$ cat src/rtl/gg_my_ip_pkg.sv
// Shared types and constants for the gg_my_IP built-in self test.
// Latency: n/a (package only).
// Backpressure: n/a (package only).
//
// Contents: operand/result widths, BIST FSM state enum, expected-value
// pipeline record, LFSR tap mask, default seed and LFSR helper functions.
package gg_my_ip_pkg;

    localparam int A_W    = 8;
    localparam int SUM_W  = 9;
    localparam int PROD_W = 16;

    // Fibonacci LFSR x^16+x^14+x^13+x^11+1 shifting right: feedback is the
    // XOR of register bits 0, 2, 3 and 5, inserted at bit 15.
    localparam logic [15:0] LFSR_TAPS     = 16'h002D;
    localparam logic [15:0] LFSR_SEED_DEF = 16'hACE1;

    typedef enum logic [1:0] {
        IDLE  = 2'd0,
        RUN   = 2'd1,
        DRAIN = 2'd2,
        DONE  = 2'd3
    } bist_state_t;

    // One entry of the expected-result delay line.
    typedef struct packed {
        logic              vld;
        logic [SUM_W-1:0]  sum;
        logic [PROD_W-1:0] prod;
    } exp_t;

    // Operands travelling alongside the expected results (mismatch capture).
    typedef struct packed {
        logic [A_W-1:0] a;
        logic [A_W-1:0] b;
    } opd_t;

    function automatic logic [15:0] lfsr_step(input logic [15:0] q);
        return {^(q & LFSR_TAPS), q[15:1]};
    endfunction

    // An all-zero state would lock the LFSR, so zero seeds become 1.
    function automatic logic [15:0] lfsr_seed_fix(input logic [15:0] seed);
        return (seed == 16'h0000) ? 16'h0001 : seed;
    endfunction

endpackage

$ cat src/rtl/gg_lfsr16.sv
// 16-bit Fibonacci LFSR with seed load and single-step advance.
// Latency: q updates on the clock edge after load/adv.
// Backpressure: none; holds its state whenever adv and load are low.
//
// Ports: clk, reset (sync, active high, loads seed), load (reload seed),
//        seed[15:0], adv (step once), q[15:0] current state.
// load together with adv loads the seed and steps past it in one edge, so
// the caller can consume the seed itself as the first value that cycle.
module gg_lfsr16
    import gg_my_ip_pkg::*;
(
    input  logic        clk,
    input  logic        reset,
    input  logic        load,
    input  logic [15:0] seed,
    input  logic        adv,
    output logic [15:0] q
);

    logic [15:0] seed_eff;

    assign seed_eff = lfsr_seed_fix(seed);

    always_ff @(posedge clk) begin
        if (reset) begin
            q <= seed_eff;
        end else if (load) begin
            q <= adv ? lfsr_step(seed_eff) : seed_eff;
        end else if (adv) begin
            q <= lfsr_step(q);
        end
    end

endmodule

$ cat src/rtl/gg_my_ip_bist.sv
// Self-test for gg_my_IP: issues LFSR operand pairs, checks sum/prod, counts errors.
// Latency: first vector the cycle after start; done N_VECTORS+LATENCY+1 cycles after start.
// Backpressure: none; one vector per clock, start ignored while busy.
//
// Ports: clk, reset (sync, active high), start (pulse), a_o/b_o operands to
//        the IP, sum_i/prod_i IP results, busy (RUN/DRAIN), done (DONE),
//        pass (valid with done), vec_count (compares, wraps),
//        err_count (mismatches, saturating).
// Build option GG_BIST_ERR_CAPTURE_EN adds fail_a/fail_b/fail_sum/fail_prod,
// which hold the operands and IP results of the first mismatch of a run.
module gg_my_ip_bist
    import gg_my_ip_pkg::*;
#(
    parameter int          N_VECTORS = 19500,
    parameter int          LATENCY   = 1,
    parameter logic [15:0] LFSR_SEED = LFSR_SEED_DEF,
    parameter int          COUNT_W   = 17
) (
    input  logic               clk,
    input  logic               reset,
    input  logic               start,
    output logic [A_W-1:0]     a_o,
    output logic [A_W-1:0]     b_o,
    input  logic [SUM_W-1:0]   sum_i,
    input  logic [PROD_W-1:0]  prod_i,
    output logic               busy,
    output logic               done,
    output logic               pass,
    output logic [COUNT_W-1:0] vec_count,
    output logic [COUNT_W-1:0] err_count
`ifdef GG_BIST_ERR_CAPTURE_EN
    ,
    output logic [A_W-1:0]     fail_a,
    output logic [A_W-1:0]     fail_b,
    output logic [SUM_W-1:0]   fail_sum,
    output logic [PROD_W-1:0]  fail_prod
`endif
);

    localparam int ISS_W = $clog2(N_VECTORS + 1);
    localparam int DRN_W = (LATENCY < 1) ? 1 : $clog2(LATENCY + 1);

    bist_state_t      state_q;
    bist_state_t      state_d;
    logic             start_acc;
    logic             issue;
    logic             finish;
    logic [ISS_W-1:0] iss_cnt;
    logic [DRN_W-1:0] drn_cnt;
    logic [15:0]      lfsr_q;
    logic [15:0]      seed_eff;
    logic             a_vld;
    exp_t             exp_in;
    exp_t             chk;
    exp_t             dly_q [LATENCY];
    logic             mism;

    assign seed_eff = lfsr_seed_fix(LFSR_SEED);

    // ------------------------------------------------------------------
    // FSM
    // ------------------------------------------------------------------
    always_ff @(posedge clk) begin
        if (reset) begin
            state_q <= IDLE;
        end else begin
            state_q <= state_d;
        end
    end

    // DRAIN lasts LATENCY+1 cycles: LATENCY for the IP pipeline to deliver
    // the last result, plus one for that compare to land in the counters
    // before pass is sampled.
    always_comb begin
        state_d   = state_q;
        start_acc = 1'b0;
        issue     = 1'b0;
        finish    = 1'b0;
        case (state_q)
            IDLE, DONE: begin
                if (start) begin
                    state_d   = RUN;
                    start_acc = 1'b1;
                    issue     = 1'b1;
                end
            end
            RUN: begin
                if (iss_cnt == ISS_W'(N_VECTORS)) begin
                    state_d = DRAIN;
                end else begin
                    issue = 1'b1;
                end
            end
            DRAIN: begin
                if (drn_cnt == DRN_W'(LATENCY)) begin
                    state_d = DONE;
                    finish  = 1'b1;
                end
            end
            default: state_d = IDLE;
        endcase
    end

    assign busy = (state_q == RUN) || (state_q == DRAIN);
    assign done = (state_q == DONE);

    always_ff @(posedge clk) begin
        if (reset || start_acc) begin
            drn_cnt <= '0;
        end else if (state_q == DRAIN && !finish) begin
            drn_cnt <= drn_cnt + DRN_W'(1);
        end
    end

    // ------------------------------------------------------------------
    // Stimulus
    // ------------------------------------------------------------------
    gg_lfsr16 u_lfsr (
        .clk   (clk),
        .reset (reset),
        .load  (start_acc),
        .seed  (LFSR_SEED),
        .adv   (issue),
        .q     (lfsr_q)
    );

    // The start edge itself issues the seed as vector 0 (the LFSR steps past
    // it in the same edge), so operands follow start by exactly one cycle.
    always_ff @(posedge clk) begin
        if (reset) begin
            a_o     <= '0;
            b_o     <= '0;
            a_vld   <= 1'b0;
            iss_cnt <= '0;
        end else begin
            a_vld <= issue;
            if (issue) begin
                a_o     <= start_acc ? seed_eff[15:8] : lfsr_q[15:8];
                b_o     <= start_acc ? seed_eff[7:0]  : lfsr_q[7:0];
                iss_cnt <= start_acc ? ISS_W'(1) : iss_cnt + ISS_W'(1);
            end else begin
                a_o <= '0;
                b_o <= '0;
            end
        end
    end

    // ------------------------------------------------------------------
    // Expected values, aligned to the IP latency
    // ------------------------------------------------------------------
    always_comb begin
        exp_in      = '0;
        exp_in.vld  = a_vld;
        exp_in.sum  = SUM_W'(a_o) + SUM_W'(b_o);
        exp_in.prod = PROD_W'(a_o) * PROD_W'(b_o);
    end

    always_ff @(posedge clk) begin
        if (reset || start_acc) begin
            for (int i = 0; i < LATENCY; i++) begin
                dly_q[i] <= '0;
            end
        end else begin
            dly_q[0] <= exp_in;
            for (int i = 1; i < LATENCY; i++) begin
                dly_q[i] <= dly_q[i-1];
            end
        end
    end

    assign chk  = dly_q[LATENCY-1];
    assign mism = chk.vld && ((sum_i != chk.sum) || (prod_i != chk.prod));

    // ------------------------------------------------------------------
    // Counters and verdict
    // ------------------------------------------------------------------
    always_ff @(posedge clk) begin
        if (reset || start_acc) begin
            vec_count <= '0;
            err_count <= '0;
            pass      <= 1'b0;
        end else begin
            if (chk.vld) begin
                vec_count <= vec_count + COUNT_W'(1);
            end
            if (mism && (err_count != '1)) begin
                err_count <= err_count + COUNT_W'(1);
            end
            // Last compare landed the cycle before, so err_count is final.
            if (finish) begin
                pass <= (err_count == '0);
            end
        end
    end

`ifdef GG_BIST_ERR_CAPTURE_EN
    // ------------------------------------------------------------------
    // First-mismatch capture
    // ------------------------------------------------------------------
    opd_t opd_q [LATENCY];

    always_ff @(posedge clk) begin
        if (reset || start_acc) begin
            for (int i = 0; i < LATENCY; i++) begin
                opd_q[i] <= '0;
            end
        end else begin
            opd_q[0] <= '{a: a_o, b: b_o};
            for (int i = 1; i < LATENCY; i++) begin
                opd_q[i] <= opd_q[i-1];
            end
        end
    end

    // err_count is cleared on start, so zero means no mismatch yet this run.
    always_ff @(posedge clk) begin
        if (reset || start_acc) begin
            fail_a    <= '0;
            fail_b    <= '0;
            fail_sum  <= '0;
            fail_prod <= '0;
        end else if (mism && (err_count == '0)) begin
            fail_a    <= opd_q[LATENCY-1].a;
            fail_b    <= opd_q[LATENCY-1].b;
            fail_sum  <= sum_i;
            fail_prod <= prod_i;
        end
    end
`endif

endmodule
$ cat config.mk
export PLATFORM = asap7
export DESIGN_NAME = gg_my_ip_bist
export DESIGN_NICKNAME = d
export VERILOG_FILES = /design/src/rtl/gg_my_ip_pkg.sv /design/src/rtl/gg_lfsr16.sv /design/src/rtl/gg_my_ip_bist.sv
export SDC_FILE = /design/constraint.sdc
export NUM_CORES = 1
export LEC_CHECK = 0
export BUFFER_PORTS_ARGS = -buffer_cell BUFx4_ASAP7_75t_R
export CORE_MARGIN = 1.5
export CORE_UTILIZATION = 60
export CORNER = TC
export CTS_BUF_LIST = BUFx4_ASAP7_75t_R BUFx8_ASAP7_75t_R
export DETAILED_ROUTE_END_ITERATION = 6
export GPL_ROUTABILITY_DRIVEN = 0
export GPL_TIMING_DRIVEN = 0
export PLACE_DENSITY = 0.81
export SYNTH_ARGS = -nofsm -noshare
export SYNTH_HDL_FRONTEND = slang
export SYNTH_SLANG_ARGS = --single-unit
$ cat constraint.sdc
# times in ps, capacitances in fF
create_clock -name clk -period 1080 [get_ports clk]
set_input_delay 54 -clock clk [delete_from_list [all_inputs] [get_ports clk]]
set_output_delay 54 -clock clk [all_outputs]
set_load 1 [all_outputs]
==> results of run 1 <==
==> sequential cells by signal (all words and copies together) (netlist names) <==
| register | flops |
|---|---|
| a_o | 8 |
| dly_q | 26 |
| iss_cnt | 15 |
| drn_cnt | 1 |
| err_count | 17 |
| b_o | 8 |
| vec_count | 17 |
| state_q | 2 |
| u_lfsr.q | 16 |
| pass | 1 |
| a_vld | 1 |
==> cell families after synthesis <==
family / share of synthesized area (%)
AND/OR/NAND/NOR: 26.7
buffers and inverters: 7.94
flip-flops: 32.2
AO/OA/AOI/OAI: 10.5
XOR/XNOR: 13.1
adder cells (fa/ha/maj): 9.59
==> layout by cell type (no fill, tap or decap), types with 7 or more instances in the layout <==
cell        n
XOR2x2     41
OR2x2      30
NAND2x1    29
OA21x2     17
AND3x1     40
AND2x2     28
DFFHQNx1  112
AOI21x1    10
MAJx2      12
OR5x1       7
XNOR2x2    41
FAx1       40
OA211x2    22
OR3x1      29
AO21x1     15
BUFx2      35
OAI21x1    14
BUFx4      89
OR4x1      17
AND4x1     12
NOR2x1     95
INVx1     126
==> cells in the mapped netlist (all sizes together) <==
cell type	instances	share of area, %
INV	126	5.4
DFFHQN	112	32
NOR2	95	8.2
XNOR2	42	6.6
XOR2	41	6.5
AND3	40	3.4
FA	40	8.0
BUF	35	2.5
OR2	30	2.6
NAND2	29	2.5
OR3	29	2.5
AND2	28	2.4
OA211	22	2.5
OA21	17	1.7
OR4	17	1.7
AO21	15	1.3
OAI21	14	1.6
AND4	12	1.2
MAJ	12	1.6
AOI21	10	1.1
OR5	7	0.80
AND5	4	0.46
NAND3	4	0.76
AOI211	3	0.52
AO211	2	0.46
OA221	2	0.46
AO221	1	0.14
AO22	1	0.13
NOR3	1	0.16
OA222	1	0.17
OA22	1	0.14
OA33	1	0.14
==> per-stage QoR <==
step | setup slack [ps] | util, %
floorplan | 437 | -
global placement | 378 | 68.4
detailed placement | 368 | 68.4
CTS | 366 | 69.5
global route | 329 | 69.5
finish | 365 | 69.5
==> worst max path at each step <==
stage / end / slack (ps)
after floorplan: dly_q[0][15] / 437
after global placement: dly_q[0][14] / 378
after detailed placement: dly_q[0][14] / 368
after CTS: dly_q[0][14] / 366
after global routing: dly_q[0][14] / 329
final: dly_q[0][14] / 365
==> power by group <==
group | leakage, µW | internal [µW] | switching [µW]
logic | 0.0834 | 34.2 | 40.5
clock network | 0.00189 | 19.0 | 43.1
registers | 0.0247 | 134 | 5.31
total | 0.110 | 187 | 88.8
==> area by class of cell <==
type,count,area [µm²]
Timing Repair Buffer,80,8.16
Sequential cell,112,32.7
Fill cell,838,50.2
Clock buffer,9,0.919
Buffer,35,2.55
Tap cell,94,2.74
Clock inverter,7,0.889
Inverter,126,5.51
Multi-Input combinational cell,521,60.8
==> routing by layer <==
metal	global-route usage, %	wire [µm]	up-vias
M5	1.84	40	0
M3	19.4	979	393
M2	20.3	715	3617
M4	2.36	167	60
M7	0	0	-
M1	-	-	2633
M6	0	0	0
==> worst max-delay path, cell delays in order (launching register included) <==
cell	delay, ps
DFFHQNx1	67
BUFx2	44
NOR2x1	24
FAx1	43
INVx1	20
FAx1	42
INVx1	17
FAx1	80
INVx1	19
FAx1	115
OA22x2	56
OA221x2	31
AO211x2	26
AND3x1	21
MAJx2	32
OR4x1	41
NAND3x1	19
==> results.json, run 1 <==
{
  "synthesis.area_um2": 102,
  "cts_resized": 0,
  "core_um2": 164,
  "yosys_warnings": 1,
  "dieArea_um2": 256,
  "ff2ff_path_depth": 16,
  "grt_remaining_overflow": 0,
  "avgSynthCellArea_um2": 0.128,
  "cts_tree": "done",
  "ios": 81,
  "r2r_start": "b_o[6]",
  "rows": 47,
  "clockRootBuffer": "BUFx4",
  "area_growth_pct": 12.5,
  "p_leak_uw": 0.110,
  "regToRegSetupSlack_ps": 365,
  "final_nets": 953,
  "startpoint_type": "register",
  "die_width_um": 16.0,
  "drive_gt1_share_pct": 37.1,
  "hold_violations": 0,
  "io_buffers": 80,
  "first_pass_iters": 4,
  "dr_total_vias": 6703,
  "timing.final.crit_period_ps": 715,
  "fin_area_um2": 114,
  "final_antenna_net_count": 0,
  "start_util_pct": 61.7,
  "holdPathStages": 3,
  "wire_per_inst_um": 1.93,
  "p_per_area_nw_per_um2": 2420,
  "max_slew.worst_pin.slew_ps": 145,
  "cts_sinks": 112,
  "crit_path_end_kind": "register",
  "cts_hold_buf": 0,
  "min_from": "reset",
  "rsz0062_at_grt": "no",
  "finalCritPeriodShare_pct": 66.2,
  "cap_violations": 0,
  "holdPathEnd": "iss_cnt[0]",
  "status": "finished, final reports clean",
  "rr_endpoint": "dly_q[0][14]",
  "maxSlewViolCount": 0,
  "maxSlewHeadroom_pct": 54.6,
  "clk_latency_ps": 70,
  "routed_via_density": 6.81,
  "max_freq_mhz": 1400,
  "dp_cells": 968,
  "synth_cells": 794,
  "fin_worst_skew_ps": 5.97,
  "clkTransAtPathRegs_ps": 32,
  "vdd_ir_drop_max_mv": 0.884,
  "syn_nets": 862,
  "grt_max_degree": 20,
  "worstPathRequired_ps": 1134,
  "worstSetupStartpoint": "b_o[6]",
  "detailed_place_hpwl_um": 1570,
  "cts_buffer_depth": 2,
  "timing.hold.ws_ps": 32.5,
  "htree_num_levels": 3,
  "setup_viol": 0,
  "cts_buffers": 9,
  "ys_seq_area_share_pct": 32.2,
  "grt_pass1_wl_um": 3120,
  "hold_class": "input pin to register",
  "place_area_um2": 112,
  "routed_wl_um": 1900,
  "die_y_um": 16.0,
  "cp_max_fo": 10,
  "crit_arrival_ps": 770,
  "grt_pass1_vias": 6467,
  "drc": 0,
  "postCtsSetupRepairBufs": 0,
  "synth_cell_types": 34,
  "fin_cells": 984,
  "power.total_uw": 276,
  "track_usage_pct": 9.12,
  "diodes": 0,
  "critPathKind": "register to register",
  "ys_ff_latch": 112,
  "final.setup.tns_ps": 0,
  "first_iter_violations": 134
}
(Power assumes the default switching activity.)
==> inputs of run 2 (changes only) <==
--- a/config.mk
+++ b/config.mk
@@ -7,13 +7,13 @@
 export LEC_CHECK = 0
 export BUFFER_PORTS_ARGS = -buffer_cell BUFx4_ASAP7_75t_R
 export CORE_MARGIN = 1.5
-export CORE_UTILIZATION = 60
+export CORE_UTILIZATION = 55
 export CORNER = TC
 export CTS_BUF_LIST = BUFx4_ASAP7_75t_R BUFx8_ASAP7_75t_R
 export DETAILED_ROUTE_END_ITERATION = 6
 export GPL_ROUTABILITY_DRIVEN = 0
 export GPL_TIMING_DRIVEN = 0
-export PLACE_DENSITY = 0.81
+export PLACE_DENSITY = 0.78
 export SYNTH_ARGS = -nofsm -noshare
 export SYNTH_HDL_FRONTEND = slang
 export SYNTH_SLANG_ARGS = --single-unit
==> constraint.sdc (replaced) <==
# times in ps, capacitances in fF
create_clock -name clk -period 580 [get_ports clk]
set_input_delay 29 -clock clk [delete_from_list [all_inputs] [get_ports clk]]
set_output_delay 29 -clock clk [all_outputs]
set_load 1 [all_outputs]
==> run 2 against run 1 <==
The run now ends with setup timing unresolved. Via count is 4.0% higher. Final cell count grew 3.7%. Combinational power grew 98%. Count of clock-buffer cells in the layout increased by 2. Non-clock buffer count rose by 32. Flip-flop and latch count unchanged. Critical path depth up 2. Die area grew 7.4%. First-iteration DRC count increased by 19%. Utilization decreased by 3.7 points. Highest routed layer unchanged.
==> results.json, run 2 (synthesis gave the netlist of run 1 again) <==
{
  "maxSlewHeadroom_pct": 53.6,
  "startpoint_type": "register",
  "grt_pass1_vias": 6496,
  "cp_max_fo": 3,
  "die_y_um": 16.6,
  "dr_total_vias": 6973,
  "rows": 49,
  "diodes": 0,
  "htree_num_levels": 3,
  "vdd_ir_drop_max_mv": 1.95,
  "grt_pass1_wl_um": 3200,
  "largest-register": "dly_q",
  "path_delay_family": "adder cells",
  "crit_path_end_kind": "register",
  "cts_buffers": 9,
  "p_per_area_nw_per_um2": 4460,
  "rsz0062_at_grt": "yes",
  "r2r_start": "a_o[0]",
  "ff2ff_path_depth": 18,
  "top_regs": "dly_q: 26 flops, err_count: 17 flops, vec_count: 17 flops",
  "max_slew.worst_pin.slew_ps": 148,
  "holdPathStages": 3,
  "final_cell_mix": "INVx1, DFFHQNx1, NOR2x1",
  "clkTransAtPathRegs_ps": 32,
  "failed_checks": "setup timing",
  "crit_top_cell": "FAx1",
  "max_freq_mhz": 1610,
  "cts_hold_buf": 0,
  "track_usage_pct": 8.78,
  "final.setup.tns_ps": -104,
  "drc": 0,
  "first_iter_violations": 159,
  "finalCritPeriodShare_pct": 107,
  "drive_gt1_share_pct": 39.6,
  "cp_slowest_cell": "DFFHQNx1",
  "detailed_place_hpwl_um": 1580,
  "dieArea_um2": 275,
  "crit_chain": "BUFx6f, OR4x1, INVx2, FAx1, XOR2x2, FAx1, INVx1, FAx1, INVx1, FAx1, INVx1, FAx1, MAJx2, OA221x2, OA222x2, OR3x1, OR4x1, NAND3x1",
  "timing.final.crit_period_ps": 621,
  "layout_commonest_cell": "INVx1",
  "hold_class": "input pin to register",
  "worstSetupStartpoint": "a_o[0]",
  "area_growth_pct": 16.2,
  "cap_violations": 0,
  "fillers": 852,
  "seq_area_um2": 32.7,
  "finalWorstSetupSlack_ps": -41.0,
  "io_buffers": 80,
  "crit_arrival_ps": 676,
  "routed_wl_um": 1990,
  "clk_latency_ps": 69,
  "cts_buffer_depth": 2,
  "routed_via_density": 6.84,
  "cts_tree": "done",
  "fin_util_pct": 65.8,
  "first_pass_iters": 4,
  "final_nets": 985,
  "die_width_um": 16.6,
  "crit_cells": 18,
  "status": "finished with violations",
  "critPathKind": "register to register",
  "largest_reg_flops": 26,
  "cpPeakStageDelay_ps": 65,
  "multi_input_area_um2": 60.9,
  "clockRootBuffer": "BUFx4",
  "p_leak_uw": 0.118,
  "fin_worst_skew_ps": 6.27,
  "hold_violations": 0,
  "min_from": "reset",
  "maxSlewViolCount": 0,
  "power.total_uw": 527,
  "ios": 81,
  "start_util_pct": 56.6,
  "core_um2": 179,
  "setup_viol": 3,
  "timing.critical_path.buf_inv": 5,
  "final_antenna_net_count": 0,
  "worstPathRequired_ps": 635,
  "wire_per_inst_um": 1.95,
  "grt_remaining_overflow": 0,
  "grt_max_degree": 19,
  "cts_sinks": 112
}
## run 2: worst paths after layout
check	to	slack, ps
worst min register to register	dly_q[0][25]	46
worst min-delay path	state_q[0]	9
worst max-delay path	dly_q[0][15]	-41
worst max register to register	dly_q[0][15]	-41
## run 2: report_power, final
part / internal, µW / switching (µW) / leakage (µW)
registers: 250 / 9.65 / 0.0247
logic: 70.1 / 78.2 / 0.0917
clock network: 42.1 / 76.3 / 0.00202
total: 362 / 164 / 0.118
## run 2: per-stage QoR
step                hold WS, ps  std cells  setup slack (ps)  area (µm²)
finish                     8.76       1020             -41.0         118
global route               6.36       1020             -61.8         118
CTS                        6.53       1013             -41.1         117
detailed placement         50.9        972              -119         113
global placement           50.9        972              -109         113
floorplan                  48.9        794             -51.7         102
## run 2: worst min-delay path, cell delays in order
cell and delay (ps):
BUFx4 21, BUFx2 29, NOR2x1 15
## run 2: layout make-up
type                            count  share of cell area [%]
Tap cell                           98                    2.42
Buffer                             35                    2.60
Clock buffer                       11                    1.01
Clock inverter                      5                   0.593
Timing Repair Buffer              112                    9.34
Sequential cell                   112                    27.7
Inverter                          126                    4.68
Multi-Input combinational cell    521                    51.7
## run 2: repair_timing
item                                    CTS  global route
gates resized for setup                  11             3
endpoints found under the setup margin    7             6
setup buffers                            25             7
pin swaps                                14             9
## run 2: routing by layer
metal	wire length, µm	GRT usage (%)
M7	0	0
M6	0	0
M5	38	1.59
M4	197	2.26
M3	983	17.8
M2	769	20.8
